<file path="src/rtl/rx_packet_framer_if.sv">
// Transceiver RX word stream in, framed payload stream and link statistics out.
// The framer takes the slave view; the driving environment takes the master view.
interface rx_packet_framer_if;
    logic [1:0]  rx_syncstatus;
    logic [1:0]  rx_datak;
    logic [15:0] rx_data;
    logic        link_up;
    logic [15:0] out_data;
    logic        out_valid;
    logic        out_sop;
    logic        out_eop;
    logic        out_err;
    logic [6:0]  pkt_len;
    logic [15:0] pkt_count;
    logic [15:0] err_count;

    modport master (
        output rx_syncstatus, rx_datak, rx_data,
        input  link_up, out_data, out_valid, out_sop, out_eop, out_err,
        input  pkt_len, pkt_count, err_count
    );

    modport slave (
        input  rx_syncstatus, rx_datak, rx_data,
        output link_up, out_data, out_valid, out_sop, out_eop, out_err,
        output pkt_len, pkt_count, err_count
    );
endinterface

</file>
<file path="src/rtl/rx_packet_framer.sv">
// RX framing stage: qualifies link sync, strips K-idles, finds start/cont/end markers,
// enforces payload length limits and keeps link statistics. Single clock rx_std_clkout.
module rx_packet_framer #(
    parameter logic [15:0] START_WORD  = 16'hDEAD,
    parameter logic [15:0] CONT_WORD   = 16'hBEEF,
    parameter logic [15:0] END_WORD    = 16'h7FFF,
    parameter int unsigned MIN_LEN     = 121,
    parameter int unsigned MAX_LEN     = 126,
    parameter int unsigned LOCK_CYCLES = 16
) (
    input logic            rx_std_clkout,
    input logic            rst_n,
    rx_packet_framer_if.slave bus
);

    localparam int unsigned      LockW   = $clog2(LOCK_CYCLES + 1);
    localparam logic [LockW-1:0] LockMax = LockW'(LOCK_CYCLES);
    localparam logic [6:0]       MinLen  = 7'(MIN_LEN);
    localparam logic [6:0]       MaxLen  = 7'(MAX_LEN);

    if (MIN_LEN < 1 || MAX_LEN < MIN_LEN || MAX_LEN > 127) begin : g_bad_params
        $error("rx_packet_framer: need 1 <= MIN_LEN <= MAX_LEN <= 127");
    end

    typedef enum logic [1:0] {StIdle, StHunt, StPayload, StGap} state_e;

    state_e           state_q;
    logic [LockW-1:0] lock_cnt_q, lock_cnt_d;
    logic [6:0]       len_q;
    logic             link_up_d;
    logic             sync_ok;
    logic             qw;
    logic             sync_lost;

    function automatic logic [15:0] sat_inc(input logic [15:0] v);
        return (v == 16'hFFFF) ? v : v + 16'd1;
    endfunction

    always_comb begin
        sync_ok   = (bus.rx_syncstatus == 2'b11);
        qw        = bus.link_up && sync_ok && (bus.rx_datak == 2'b00);
        sync_lost = bus.link_up && !sync_ok;
        if (!sync_ok) begin
            lock_cnt_d = '0;
        end else if (lock_cnt_q == LockMax) begin
            lock_cnt_d = lock_cnt_q;
        end else begin
            lock_cnt_d = lock_cnt_q + LockW'(1);
        end
        link_up_d = (lock_cnt_d == LockMax);
    end

    always_ff @(posedge rx_std_clkout) begin
        if (!rst_n) begin
            state_q       <= StIdle;
            lock_cnt_q    <= '0;
            len_q         <= '0;
            bus.link_up   <= 1'b0;
            bus.out_data  <= '0;
            bus.out_valid <= 1'b0;
            bus.out_sop   <= 1'b0;
            bus.out_eop   <= 1'b0;
            bus.out_err   <= 1'b0;
            bus.pkt_len   <= '0;
            bus.pkt_count <= '0;
            bus.err_count <= '0;
        end else begin
            lock_cnt_q    <= lock_cnt_d;
            bus.link_up   <= link_up_d;
            bus.out_valid <= 1'b0;
            bus.out_sop   <= 1'b0;
            bus.out_eop   <= 1'b0;
            bus.out_err   <= 1'b0;
            if (sync_lost) begin
                // Only an open packet gets an errored eop; elsewhere the loss is just counted.
                state_q       <= StIdle;
                len_q         <= '0;
                bus.err_count <= sat_inc(bus.err_count);
                if (state_q == StPayload) begin
                    bus.out_eop <= 1'b1;
                    bus.out_err <= 1'b1;
                    bus.pkt_len <= len_q;
                end
            end else begin
                case (state_q)
                    StIdle: begin
                        if (link_up_d) state_q <= StHunt;
                    end
                    StHunt: begin
                        if (qw && bus.rx_data == START_WORD) begin
                            state_q <= StPayload;
                            len_q   <= '0;
                        end
                    end
                    StPayload: begin
                        if (qw) begin
                            if (bus.rx_data == END_WORD && len_q >= MinLen) begin
                                state_q       <= StGap;
                                bus.out_eop   <= 1'b1;
                                bus.pkt_len   <= len_q;
                                bus.pkt_count <= sat_inc(bus.pkt_count);
                            end else if (len_q == MaxLen) begin
                                state_q       <= StHunt;
                                bus.out_eop   <= 1'b1;
                                bus.out_err   <= 1'b1;
                                bus.pkt_len   <= MaxLen;
                                bus.err_count <= sat_inc(bus.err_count);
                            end else begin
                                bus.out_valid <= 1'b1;
                                bus.out_data  <= bus.rx_data;
                                bus.out_sop   <= (len_q == 7'd0);
                                len_q         <= len_q + 7'd1;
                            end
                        end
                    end
                    StGap: begin
                        if (qw) begin
                            len_q <= '0;
                            if (bus.rx_data == CONT_WORD || bus.rx_data == START_WORD) begin
                                state_q <= StPayload;
                            end else begin
                                state_q <= StHunt;
                            end
                        end
                    end
                    default: state_q <= StIdle;
                endcase
            end
        end
    end

endmodule

</file>
<file path="src/flat_wrapper.sv">
// flat-port wrapper written by rule: the top's interface ports become plain ports
module rx_packet_framer_flat 
#(
    parameter logic [15:0] START_WORD  = 16'hDEAD,
    parameter logic [15:0] CONT_WORD   = 16'hBEEF,
    parameter logic [15:0] END_WORD    = 16'h7FFF,
    parameter int unsigned MIN_LEN     = 121,
    parameter int unsigned MAX_LEN     = 126,
    parameter int unsigned LOCK_CYCLES = 16
)
  (rx_std_clkout, rst_n, bus_rx_syncstatus, bus_rx_datak, bus_rx_data, bus_link_up, bus_out_data, bus_out_valid, bus_out_sop, bus_out_eop, bus_out_err, bus_pkt_len, bus_pkt_count, bus_err_count);
  rx_packet_framer_if bus_i ();
  input logic rx_std_clkout;
  input logic rst_n;
  input wire logic [$bits(bus_i.rx_syncstatus)-1:0] bus_rx_syncstatus;
  input wire logic [$bits(bus_i.rx_datak)-1:0] bus_rx_datak;
  input wire logic [$bits(bus_i.rx_data)-1:0] bus_rx_data;
  output wire logic [$bits(bus_i.link_up)-1:0] bus_link_up;
  output wire logic [$bits(bus_i.out_data)-1:0] bus_out_data;
  output wire logic [$bits(bus_i.out_valid)-1:0] bus_out_valid;
  output wire logic [$bits(bus_i.out_sop)-1:0] bus_out_sop;
  output wire logic [$bits(bus_i.out_eop)-1:0] bus_out_eop;
  output wire logic [$bits(bus_i.out_err)-1:0] bus_out_err;
  output wire logic [$bits(bus_i.pkt_len)-1:0] bus_pkt_len;
  output wire logic [$bits(bus_i.pkt_count)-1:0] bus_pkt_count;
  output wire logic [$bits(bus_i.err_count)-1:0] bus_err_count;
  assign bus_i.rx_syncstatus = bus_rx_syncstatus;
  assign bus_i.rx_datak = bus_rx_datak;
  assign bus_i.rx_data = bus_rx_data;
  assign bus_link_up = bus_i.link_up;
  assign bus_out_data = bus_i.out_data;
  assign bus_out_valid = bus_i.out_valid;
  assign bus_out_sop = bus_i.out_sop;
  assign bus_out_eop = bus_i.out_eop;
  assign bus_out_err = bus_i.out_err;
  assign bus_pkt_len = bus_i.pkt_len;
  assign bus_pkt_count = bus_i.pkt_count;
  assign bus_err_count = bus_i.err_count;
  rx_packet_framer #(.START_WORD(START_WORD), .CONT_WORD(CONT_WORD), .END_WORD(END_WORD), .MIN_LEN(MIN_LEN), .MAX_LEN(MAX_LEN), .LOCK_CYCLES(LOCK_CYCLES)) u_core (.rx_std_clkout(rx_std_clkout), .rst_n(rst_n), .bus(bus_i));
endmodule
</file>
<file path="config.mk">
export PLATFORM = ihp-sg13g2
export DESIGN_NAME = rx_packet_framer_flat
export DESIGN_NICKNAME = d
export VERILOG_FILES = /design/src/rtl/rx_packet_framer_if.sv /design/src/rtl/rx_packet_framer.sv /design/src/flat_wrapper.sv
export SDC_FILE = /design/constraint.sdc
export NUM_CORES = 1
export LEC_CHECK = 0
export BUFFER_PORTS_ARGS = -buffer_cell sg13g2_buf_2
export CAP_MARGIN = 10
export CORE_MARGIN = 30
export CORE_UTILIZATION = 57
export DETAILED_ROUTE_END_ITERATION = 7
export PLACE_DENSITY = 0.84
export SYNTH_ARGS = -nofsm -noshare
export SYNTH_HDL_FRONTEND = slang
export SYNTH_SLANG_ARGS = --single-unit
</file>
<file path="constraint.sdc">
create_clock -name rx_std_clkout -period 2.4 [get_ports rx_std_clkout]
set_input_delay 0 -clock rx_std_clkout [delete_from_list [all_inputs] [get_ports rx_std_clkout]]
set_output_delay 0 -clock rx_std_clkout [all_outputs]
set_load 0.02 [all_outputs]
</file>
; ---- After elaboration in Yosys (flattened, before gate mapping)
; Cells that the tools add are included.
[classes]
add_sub_neg = 4
n_lt_le_gt_ge = 1
eq_ne = 20
mux = 39
bitwise_logic = 7
n_reduce_logical = 24
[op_table]
columns = cell, n
row1 = 2-to-1 mux 16 bit, 6
row2 = 2-to-1 mux 7 bit, 11
row3 = equality test 16 bit (second input constant), 4
row4 = adder 16 x 1 -> 16 bit (second input constant), 2
row5 = one-hot mux 7 bit (3 select lines), 1
row6 = equality test 16 x 15 -> 1 bit (second input constant), 1
row7 = AND reduction 5 bit, 3
row8 = 2-to-1 mux 2 bit, 7
row9 = 2-to-1 mux 1 bit, 11
row10 = equality test 5 bit (second input constant), 2
row11 = 2-to-1 mux 5 bit, 2
row12 = != test 2 x 1 -> 1 bit (second input constant), 5
row13 = one-hot mux 2 bit (4 select lines), 1
row14 = adder 7 x 1 -> 7 bit (second input constant), 1
row15 = equality test 7 bit (second input constant), 1
row16 = >= comparator 7 bit (second input constant), 1
row17 = logical NOT 7 bit, 1
row18 = NOT 1 bit, 7
row19 = equality test 2 bit (second input constant), 3
row20 = AND reduction 6 bit, 1
row21 = nonzero test 2 bit, 3
row22 = nonzero test 3 bit, 2
row23 = OR reduction 6 bit, 1
row24 = adder 5 x 1 -> 5 bit (second input constant), 1
row25 = 11 further kinds, 17
[totals]
register_bits = 74
in_bits = 22
elab_cells = 107

; ---- Logic depth before layout (Yosys ltp)
; Gate-level depths: netlist of the first run.
[logic_depth]
depth_word = 7
mapped_depth = 10

; ---- Least setup slack after synthesis of the first run
; Ideal clock, no wire load.
[synth_timing]
path_type = flip-flop to flip-flop
from = register u_core.state_q[0]
to = register, netlist name u_core.bus.pkt_count[9]
setup_time_ns = 0.124
arrival_time_ns = 1.287
required_time_ns = 2.276
setup_slack_ns = 0.990
path_stages_with_launch = 8
period_less_slack_ns = 1.410
path_cell_list = dfrbpq_1 -> nand2b_2 -> nor4_2 -> nand4_1 -> buf_4 -> nor4_2 -> xnor2_1 -> nor2_1
[synth_via]
elab_chain_len = 2
[synth_lines]
columns = item, line_no
row1 = start: declaration, rx_packet_framer.sv:27  ; state_e state_q;
row2 = start signal: assignment, rx_packet_framer.sv:55  ; state_q <= StIdle;
row3 = start signal: assignment, rx_packet_framer.sv:76  ; state_q <= StIdle;
row4 = start signal: assignment, rx_packet_framer.sv:87  ; if (link_up_d) state_q <= StHunt;
row5 = equality test 2 bit, rx_packet_framer.sv:85  ; case (state_q)
row6 = AND reduction 5 bit (no line), n/a
; No other way between the ends.
; A chain may end at the register's enable or synchronous reset.

; ---- Worst setup path in the final report of the first run
[layout_timing]
from = register u_core.state_q[0]
to = register, netlist name u_core.bus.pkt_count[6]
[layout_via]
elab_chain_len = 2
[layout_lines]
columns = item, line_no
row1 = equality test 2 bit, rx_packet_framer.sv:85
row2 = AND reduction 5 bit (no line), n/a
; No other way between the ends.

==> impl_metrics.env, run 1 <==
export IMPL_status="finished with violations"
export IMPL_violations="max-fanout violations"
export IMPL_cp_cell_sequence="nand2b_2, nor4_2, nand4_1, buf_1, nor4_2, xnor2_1, nor2_1"
export IMPL_cts_setup_buffers=0
export IMPL_cts_buffer_depth=2
export IMPL_p_leak_nw=241
export IMPL_diodes=0
export IMPL_grt_max_degree=17
export IMPL_power_density_nw_per_um2=289
export IMPL_syn_avg_cell_area_um2=16.4
export IMPL_place_congestion=0.532
export IMPL_postRouteAntennaNets=0
export IMPL_fin_skew_ps=5.82
export IMPL_grt_first_pass_wirelength_um=23300
export IMPL_synth_cells=423
export IMPL_synth_mux_area_share_pct=0.262
export IMPL_hp_class="in2reg"
export IMPL_fin_worst_hold_slack_ps=20.0
export IMPL_grt_overflow_total=0
export IMPL_syn_area_um2=6920
export IMPL_ys_warn_count=1
export IMPL_clock_latency_ps=340
export IMPL_finalHoldViolations=0
export IMPL_wire_per_inst_um=24.6
export IMPL_post_route_min_period_ps=1850
export IMPL_irDropWorstVdd_mv=4.67
export IMPL_die_y_um=170
export IMPL_synthXorXnorAreaFrac_pct=5.24
export IMPL_clkSinkCount=74
export IMPL_synth_comb_area_leader="simple AND/OR/NAND/NOR gates"
export IMPL_ys_seq_area_share_pct=52.4
export IMPL_path_class="reg2reg"
export IMPL_synth_cell_types=32
export IMPL_dpl_hpwl_um=11600
export IMPL_via_count=3581
export IMPL_clkTransAtPathRegs_ps=30
export IMPL_fmax_mhz=540
export IMPL_nets=641
export IMPL_crit_buf_inv=1
export IMPL_antenna_found_initial=0
export IMPL_cp_data_arrival_time_ps=2070
export IMPL_path_delay_family="simple AND/OR/NAND/NOR gates"
export IMPL_synth_area_leaders="dfrbpq_1 (52%), nand2_1 (6.6%), a21oi_1 (5.5%)"
export IMPL_cts_root_buf="buf_4"
export IMPL_vias_per_cell=5.75
export IMPL_slew_violations=0
export IMPL_layout_setup_ws_ps=548
export IMPL_drive_gt1_share_pct=17.0
export IMPL_power_mw=2.59
export IMPL_crit_required_ps=2620
export IMPL_dp_cells=581
export IMPL_synth_top_area_share_pct=52.4
export IMPL_start_kind="flop"
export IMPL_cpMaxStageDelayCell="nand4_1"
export IMPL_drt_iter0_drc=235
export IMPL_tns_ps=0
export IMPL_cts_tree="done"
export IMPL_pre_cts_ws_ps=576
export IMPL_routed_wl_um=15300
export IMPL_grt_pass1_vias=3486
export IMPL_initial_core_util_pct=57.5
export IMPL_cpMostUsedCell="nor4_2"
export IMPL_synth_compound_area_share_pct=10.9
export IMPL_slowest_delay_ps=470
export IMPL_wl_metal3_um=6460
export IMPL_route_metal4_wl_um=573
export IMPL_worst_slew_pin_slew_ps=457
export IMPL_ios=82
export IMPL_firstDrtPassIters=4
export IMPL_maxCapViolCount=0
export IMPL_synthSimpleGateAreaFrac_pct=27.8
export IMPL_die_w_um=170
export IMPL_synth_top_area_cell="dfrbpq_1"
export IMPL_core_area_um2=12000
export IMPL_htree_levels=4
export IMPL_fin_cells=623
export IMPL_route_detailed_drc=0
export IMPL_area_growth_syn_to_layout_pct=29.1
export IMPL_fin_crit_sh_pct=77.2
export IMPL_cp_max_fo=8
export IMPL_grtUsageTotal_pct=7.20
export IMPL_synth_ff_latch_count=74
export IMPL_slew_headroom_pct=81.8
export IMPL_setup_violations=0
export IMPL_rsz0062_at_grt="false"
export IMPL_die_area_um2=29000
export IMPL_numCtsBuffers=17
export IMPL_tap_cells=0
export IMPL_fanout_violations=1
export IMPL_io_buffers=81
export IMPL_placementRows=29
export IMPL_wl_metal2_um=8290
export IMPL_endpoint_kind="flop"
## cell families after synthesis
kind of cell / count (synthesis)
AOI/OAI and AO/OA: 76
xor gates and xnor gates: 25
buffers and inverters: 35
DFF: 74
muxes: 1
other: 1
and+or+nand+nor: 211
## what timing repair did
item	4_1_cts	5_1_grt
hold endpoints to repair	28	0
gates resized for setup	0	0
hold buffers	19	0
## path summary, 6_finish.rpt
kind              slack, ps  cells after the start               startpoint                  endpoint
hold / removal           20                      5          bus_rx_datak[0]  u_core.bus.pkt_count[12]
hold reg to reg         300                      2  u_core.bus.out_data[14]   u_core.bus.out_data[14]
setup / recovery        550                      7        u_core.state_q[0]   u_core.bus.pkt_count[6]
setup reg to reg        550                      7        u_core.state_q[0]   u_core.bus.pkt_count[6]
## worst reg2reg max path, delay by kind of cell (launching register included)
kind / cells / stage delay, ps
flops: 1 / 240
xor+xnor: 1 / 120
simple gates: 5 / 1160
buf+inv: 1 / 220
## report_power, final
| part | internal, mW | switching [mW] |
|---|---|---|
| sequential | 1.67 | 0.00167 |
| clock | 0.510 | 0.331 |
| combinational | 0.0309 | 0.0420 |
## metrics by stage
stage	instance area (µm²)	util, %
floorplan	7450	-
detailed placement	8200	68.1
global route	8940	74.2
CTS	8940	74.2
finish	8940	74.2
global placement	8200	68.1
## final cells by class
class,count,area (µm²)
clock buffer,17,392
inverter,19,103
tie,74,537
timing repair buffer,120,1190
clock inverter,6,32.7
multi-input combinational,313,3060
sequential,74,3630
fill,551,3110
## flip-flops by register name (all words and copies together), names as in the netlist
signal	flops
u_core.bus.err_count	16
u_core.bus.link_up	1
u_core.bus.out_data	16
u_core.bus.out_eop	1
u_core.bus.out_err	1
u_core.bus.out_sop	1
u_core.bus.out_valid	1
u_core.bus.pkt_count	16
u_core.bus.pkt_len	7
u_core.len_q	7
u_core.lock_cnt_q	5
u_core.state_q	2
## per-layer routing
| metal | share of wire (%) | GRT usage [%] | up-vias |
|---|---|---|---|
| Metal3 | 42 | 10.6 | 107 |
| Metal1 | - | - | 1861 |
| Metal2 | 54 | 19.0 | 1611 |
| Metal5 | 0.020 | 0 | - |
| Metal4 | 3.7 | 0.249 | 2 |
## cell usage after synthesis (all sizes together)
master and number:
xnor2 17, and3 5, a221oi 10, a21oi 43, and2 3, or2 4
dfrbpq 74, tiehi 1, inv 19, a21o 1, nand4 18, mux2 1
nor4 13, xor2 8, nor3 20, a22oi 2, or3 10, nand3 17
or4 1, o21ai 20, nor2b 4, nand2b 6, nor2 44, and4 2
nand2 63, buf 16, nand3b 1
## placed cells by master (no fill, tap or decap)
cell type and instances:
nand2b_2 1, nand3b_1 1, or2_1 4, nand4_1 18, a221oi_1 10, mux2_1 1
nand2b_1 5, nor2b_1 4, or4_1 1, a21o_1 1, xor2_1 8, nand3_1 17
a21oi_1 42, buf_8 16, and2_1 3, nor4_1 7, buf_4 1, nor2_1 44
a21oi_2 1, dlygate4sd3_1 19, nor3_1 20, o21ai_1 20, a22oi_1 2, and4_1 2
tiehi 74, dfrbpq_1 74, buf_2 81, nor4_2 6, buf_1 20, nand2_1 63
inv_1 25, xnor2_1 17, or3_1 10, and3_1 5
Power figures use the tool's default switching activity.
==> run 2, diff against run 1 <==
--- a/config.mk
+++ b/config.mk
@@ -8,9 +8,9 @@
 export BUFFER_PORTS_ARGS = -buffer_cell sg13g2_buf_2
 export CAP_MARGIN = 10
 export CORE_MARGIN = 30
-export CORE_UTILIZATION = 57
+export CORE_UTILIZATION = 50
 export DETAILED_ROUTE_END_ITERATION = 7
-export PLACE_DENSITY = 0.84
+export PLACE_DENSITY = 0.78
 export SYNTH_ARGS = -nofsm -noshare
 export SYNTH_HDL_FRONTEND = slang
 export SYNTH_SLANG_ARGS = --single-unit
==> constraint.sdc (replaced) <==
create_clock -name rx_std_clkout -period 1.7 [get_ports rx_std_clkout]
set_input_delay 0 -clock rx_std_clkout [delete_from_list [all_inputs] [get_ports rx_std_clkout]]
set_output_delay 0 -clock rx_std_clkout [all_outputs]
set_load 0.02 [all_outputs]
==> run 2 against run 1 <==
The flow still finishes with violations (max-fanout violations). Flip-flop and latch count did not move. Critical path depth fell by 1. Via count rose by 0.75%. Hold slack improved by 61 ps. Largest cell class unchanged. First-iteration DRC count fell by 30%. Clock skew fell by 1.7 ps. Combinational power rose by 40%. Die area rose by 9.0%. Cell area rose by 1.6%. Register-to-register slack got worse by 440 ps. Clock-buffer cell count did not move. Non-clock buffer count rose by 15.
==> impl_metrics.env, run 2 (same netlist as run 1, synthesis figures left out) <==
export IMPL_status="finished with violations"
export IMPL_violations="max-fanout violations"
export IMPL_nets=656
export IMPL_fin_worst_hold_slack_ps=81.2
export IMPL_layout_common_cells="buf_2 (84), dfrbpq_1 (74), tiehi (74)"
export IMPL_grt_overflow_total=0
export IMPL_grt_max_degree=17
export IMPL_grt_first_pass_wirelength_um=23700
export IMPL_fanout_violations=1
export IMPL_path_delay_family="simple AND/OR/NAND/NOR gates"
export IMPL_setup_violations=0
export IMPL_clkSinkCount=74
export IMPL_crit_required_ps=1890
export IMPL_clkTransAtPathRegs_ps=30
export IMPL_switchingPower_uw=537
export IMPL_fillers=693
export IMPL_endpoint_kind="flop"
export IMPL_finalHoldViolations=0
export IMPL_start_kind="flop"
export IMPL_regArea_um2=3630
export IMPL_seqPwrFrac_pct=64.5
export IMPL_fmax_mhz=630
export IMPL_placementRows=31
export IMPL_slew_violations=0
export IMPL_vias_per_cell=5.66
export IMPL_die_area_um2=31600
export IMPL_postRouteAntennaNets=0
export IMPL_firstDrtPassIters=4
export IMPL_die_y_um=178
export IMPL_route_detailed_drc=0
export IMPL_wire_per_inst_um=23.8
export IMPL_fin_skew_ps=4.11
export IMPL_dpl_hpwl_um=12100
export IMPL_cts_root_buf="buf_4"
export IMPL_power_density_nw_per_um2=403
export IMPL_initial_core_util_pct=50.4
export IMPL_slew_headroom_pct=85.7
export IMPL_crit_buf_inv=0
export IMPL_tns_ps=0
export IMPL_cp_cell_sequence="nand4_1, nor2_1, nand3_1, a21oi_2, nor2_1, a221oi_1"
export IMPL_switching_share_pct=14.7
export IMPL_drt_iter0_drc=165
export IMPL_path_class="reg2reg"
export IMPL_die_w_um=178
export IMPL_cp_data_arrival_time_ps=1780
export IMPL_worst_slew_pin_slew_ps=360
export IMPL_cp_depth=6
export IMPL_cpMaxStageDelayCell="nand3_1"
export IMPL_diodes=0
export IMPL_cpMostUsedCell="nor2_1"
export IMPL_cts_tree="done"
export IMPL_numCtsBuffers=17
export IMPL_p_clk_share_pct=32.7
export IMPL_core_area_um2=13700
export IMPL_cp_max_fo=7
export IMPL_htree_levels=4
export IMPL_hp_class="in2reg"
export IMPL_slowest_delay_ps=280
export IMPL_p_int_mw=3.12
export IMPL_reg_top3="u_core.bus.err_count (16), u_core.bus.out_data (16), u_core.bus.pkt_count (16)"
export IMPL_multi_input_area_um2=3060
export IMPL_fin_crit_sh_pct=93.4
export IMPL_via_count=3608
export IMPL_area_growth_syn_to_layout_pct=31.2
export IMPL_drive_gt1_share_pct=17.4
export IMPL_maxCapViolCount=0
export IMPL_place_congestion=0.552
export IMPL_irDropWorstVdd_mv=5.42
export IMPL_grt_pass1_vias=3663
export IMPL_ios=82
export IMPL_p_leak_nw=335
export IMPL_rr_worst_depth=6
export IMPL_power_mw=3.66
export IMPL_antenna_found_initial=0
export IMPL_io_buffers=81
export IMPL_final_common_cell="buf_2"
export IMPL_cts_buffer_depth=2
export IMPL_whs_path_depth=6
export IMPL_pwr_share_comb_pct=2.8
export IMPL_clock_latency_ps=340
export IMPL_post_route_min_period_ps=1590
export IMPL_routed_wl_um=15200
export IMPL_tap_cells=0
export IMPL_grtUsageTotal_pct=6.60
## run 2: cell count changes in the layout (fill, tap and decap cells not counted)
cell / previous run / this run
buf_1: 20 / 30
buf_8: 16 / 18
buf_2: 81 / 84
## run 2: path summary, 6_finish.rpt
kind	start	endpoint	slack [ps]
setup / recovery	u_core.len_q[5]	u_core.bus.pkt_len[5]	110
hold / removal	bus_rx_datak[0]	u_core.bus.pkt_count[12]	80
setup reg to reg	u_core.len_q[5]	u_core.bus.pkt_len[5]	110
hold reg to reg	u_core.bus.out_data[3]	u_core.bus.out_data[3]	300
## run 2: per-layer routing
metal | wire, µm | GRT usage, % | up-vias
Metal5 | 20 | 0 | -
Metal2 | 7890 | 16.4 | 1616
Metal4 | 580 | 0.114 | 3
Metal1 | - | - | 1900
Metal3 | 6680 | 10.5 | 89
## run 2: power groups by stage
| stage | registers [mW] | logic, mW | clock network, mW |
|---|---|---|---|
| 2_1_floorplan | 2.38 | 0.0390 | 0 |
| 3_3_place_gp | 2.38 | 0.0699 | 0 |
| 3_5_place_dp | 2.38 | 0.0706 | 0 |
| 4_1_cts | 2.36 | 0.0974 | 1.22 |
| 5_1_grt | 2.36 | 0.113 | 1.29 |
| 6_report | 2.36 | 0.102 | 1.20 |
## run 2: worst min-delay path: cells and delay by family
kind / cells / cell delay, ps
and+or+nand+nor: 3 / 160
buffers and inverters: 2 / 150
xor gates and xnor gates: 1 / 80
## run 2: final cells by class
type                            count  share of cell area [%]
Sequential cell                    74                    39.9
Multi-Input combinational cell    313                    33.7
Timing Repair Buffer              135                    14.7
Tie cell                           74                    5.91
Clock buffer                       17                    4.31
Inverter                           19                    1.14
Clock inverter                      6                   0.359
## run 2: timing repair
action                                  CTS  global route
endpoints found under the setup margin    0            18
resized for setup                         0             1
hold buffers                             19             0
endpoints found under the hold margin    28             0
setup buffers                             0             2
## run 2: per-stage QoR
step                      instance area [µm²]  util (%)  std cells  setup slack (ps)
final                                    9090      66.2        638               112
after global routing                     9090      66.2        638            -0.679
after CTS                                9070      66.1        636               110
after detailed placement                 8340      60.7        594               122
after global placement                   8340      60.7        594               182
after floorplan                          7450         -        496               290
==> run 3, diff against run 2 <==
--- a/config.mk
+++ b/config.mk
@@ -8,9 +8,9 @@
 export BUFFER_PORTS_ARGS = -buffer_cell sg13g2_buf_2
 export CAP_MARGIN = 10
 export CORE_MARGIN = 30
-export CORE_UTILIZATION = 50
+export CORE_UTILIZATION = 56
 export DETAILED_ROUTE_END_ITERATION = 7
-export PLACE_DENSITY = 0.78
+export PLACE_DENSITY = 0.82
 export SYNTH_ARGS = -nofsm -noshare
 export SYNTH_HDL_FRONTEND = slang
 export SYNTH_SLANG_ARGS = --single-unit
==> constraint.sdc (replaced) <==
create_clock -name rx_std_clkout -period 1.5 [get_ports rx_std_clkout]
set_input_delay 0 -clock rx_std_clkout [delete_from_list [all_inputs] [get_ports rx_std_clkout]]
set_output_delay 0 -clock rx_std_clkout [all_outputs]
set_load 0.02 [all_outputs]
==> run 3 against run 2 <==
The run still ends with max-fanout violations unresolved. Global-route usage grew 0.72 points. Die area is 7.2% lower. Clock skew down 0.71 ps. Critical endpoint is now u_core.bus.out_data[8]. Cell count rose by 3.3%. Cell area rose by 2.6%. Flip-flop and latch count is the same. Largest power group unchanged. Critical path depth up 3. Register-to-register slack got worse by 40 ps.
==> impl_metrics.env, run 3 (same netlist as run 1, synthesis figures left out) <==
export IMPL_routed_wl_um=16100
export IMPL_fanout_violations=1
export IMPL_p_int_mw=3.54
export IMPL_fin_cells=659
export IMPL_final_common_cell="buf_2"
export IMPL_rsz0062_at_grt="true"
export IMPL_path_class="reg2reg"
export IMPL_switching_share_pct=14.5
export IMPL_cts_root_buf="buf_4"
export IMPL_finish_instance_area_um2=9320
export IMPL_htree_levels=4
export IMPL_layout_common_cells="buf_2 (85), tiehi (74), dfrbpq_1 (73)"
export IMPL_finalHoldViolations=0
export IMPL_layout_setup_ws_ps=70.0
export IMPL_grt_first_pass_wirelength_um=24400
export IMPL_dp_cells=604
export IMPL_cts_tree="done"
export IMPL_core_area_um2=12200
export IMPL_clkSinkCount=74
export IMPL_tns_ps=0
export IMPL_io_buffers=81
export IMPL_diodes=0
export IMPL_seqPwrFrac_pct=64.7
export IMPL_fin_crit_sh_pct=95.3
export IMPL_die_y_um=171
export IMPL_tap_cells=0
export IMPL_initial_core_util_pct=57.0
export IMPL_switchingPower_uw=599
export IMPL_clkTransAtPathRegs_ps=30
export IMPL_cp_data_arrival_time_ps=1620
export IMPL_vias_per_cell=5.78
export IMPL_fin_worst_hold_slack_ps=83.9
export IMPL_clock_latency_ps=330
export IMPL_endpoint_kind="flop"
export IMPL_hp_class="in2reg"
export IMPL_placementRows=29
export IMPL_fin_skew_ps=3.40
export IMPL_placed_area_um2=8410
export IMPL_start_kind="flop"
export IMPL_die_w_um=171
export IMPL_dpl_hpwl_um=11900
export IMPL_grt_overflow_total=0
export IMPL_power_density_nw_per_um2=444
export IMPL_slew_headroom_pct=86.0
export IMPL_whs_path_depth=5
export IMPL_cp_max_fo=8
export IMPL_grt_max_degree=17
export IMPL_nets=677
export IMPL_crit_required_ps=1690
export IMPL_post_route_min_period_ps=1430
export IMPL_worst_slew_pin_slew_ps=350
export IMPL_drive_gt1_share_pct=19.3
export IMPL_violations="max-fanout violations"
export IMPL_cts_buffer_depth=2
export IMPL_status="finished with violations"
export IMPL_maxCapViolCount=0
export IMPL_route_detailed_drc=0
export IMPL_power_mw=4.14
export IMPL_ios=82
export IMPL_pwr_share_comb_pct=2.9
export IMPL_setup_violations=0
export IMPL_postRouteAntennaNets=0
export IMPL_rr_worst_depth=9
export IMPL_place_congestion=0.546
export IMPL_numCtsBuffers=17
export IMPL_grt_pass1_vias=3740
export IMPL_irDropWorstVdd_mv=5.03
export IMPL_die_area_um2=29300
export IMPL_grtUsageTotal_pct=7.32
export IMPL_drt_iter0_drc=173
export IMPL_reg_top3="u_core.bus.err_count (16), u_core.bus.out_data (16), u_core.bus.pkt_count (16)"
export IMPL_firstDrtPassIters=4
export IMPL_via_count=3810
export IMPL_antenna_found_initial=0
export IMPL_wire_per_inst_um=24.5
export IMPL_p_clk_share_pct=32.5
export IMPL_p_leak_nw=231
export IMPL_slew_violations=0
export IMPL_area_growth_syn_to_layout_pct=34.7
export IMPL_final_util_pct=76.7
export IMPL_pre_cts_ws_ps=-37.5
export IMPL_fmax_mhz=699
## run 3: cell count changes in the layout (fill, tap and decap cells not counted), moves of 2 or more
cell	previous run	this run
buf_1	30	45
buf_4	1	7
nor3_1	20	15
nor3_2	0	5
nor2_1	44	42
nor2_2	0	2
## run 3: final cells by class
| type | count | area [µm²] |
|---|---|---|
| clock buffers | 17 | 392 |
| clock inverters | 6 | 32.7 |
| fillers | 530 | 2830 |
| inverters | 19 | 103 |
| multi-input cells | 313 | 3110 |
| flip-flops and latches | 74 | 3630 |
| tie cells | 74 | 537 |
| repair buffers | 156 | 1520 |
## run 3: repair_timing
item,4_1_cts,5_1_grt
setup buffers,1,12
resized for setup,1,15
endpoints found under the setup margin,4,40
pin swaps,1,5
hold endpoints to repair,27,0
hold buffers,19,0
## run 3: worst max-delay path, stage by stage, from the launching register on
cell	delay, ps
dfrbpq_1	210
nand4_1	120
buf_2	120
or3_1	200
nand2_1	80
nand2b_2	130
buf_4	140
buf_4	110
nand2_1	80
a21oi_1	100
## run 3: power by group through the flow
stage	combinational (mW)	clock, mW	sequential [mW]
after floorplan	0.0442	0	2.70
after global placement	0.0794	0	2.70
after detailed placement	0.0802	0	2.70
after CTS	0.111	1.36	2.67
after global routing	0.129	1.44	2.67
final	0.118	1.34	2.68
## run 3: path summary, 6_finish.rpt
kind | startpoint | endpoint | slack (ps)
worst max-delay path | u_core.len_q[4] | u_core.bus.out_data[8] | 70
worst min register to register | u_core.bus.out_data[2] | u_core.bus.out_data[2] | 300
worst max register to register | u_core.len_q[4] | u_core.bus.out_data[8] | 70
worst min-delay path | bus_rx_datak[0] | u_core.len_q[4] | 80
## run 3: layer usage
metal / track usage, % / vias to the layer above / wire length [µm]
Metal1: - / 1940 / -
Metal2: 19.1 / 1693 / 8620
Metal3: 11.0 / 169 / 6710
Metal4: 0.0772 / 8 / 782
Metal5: 0 / - / 31
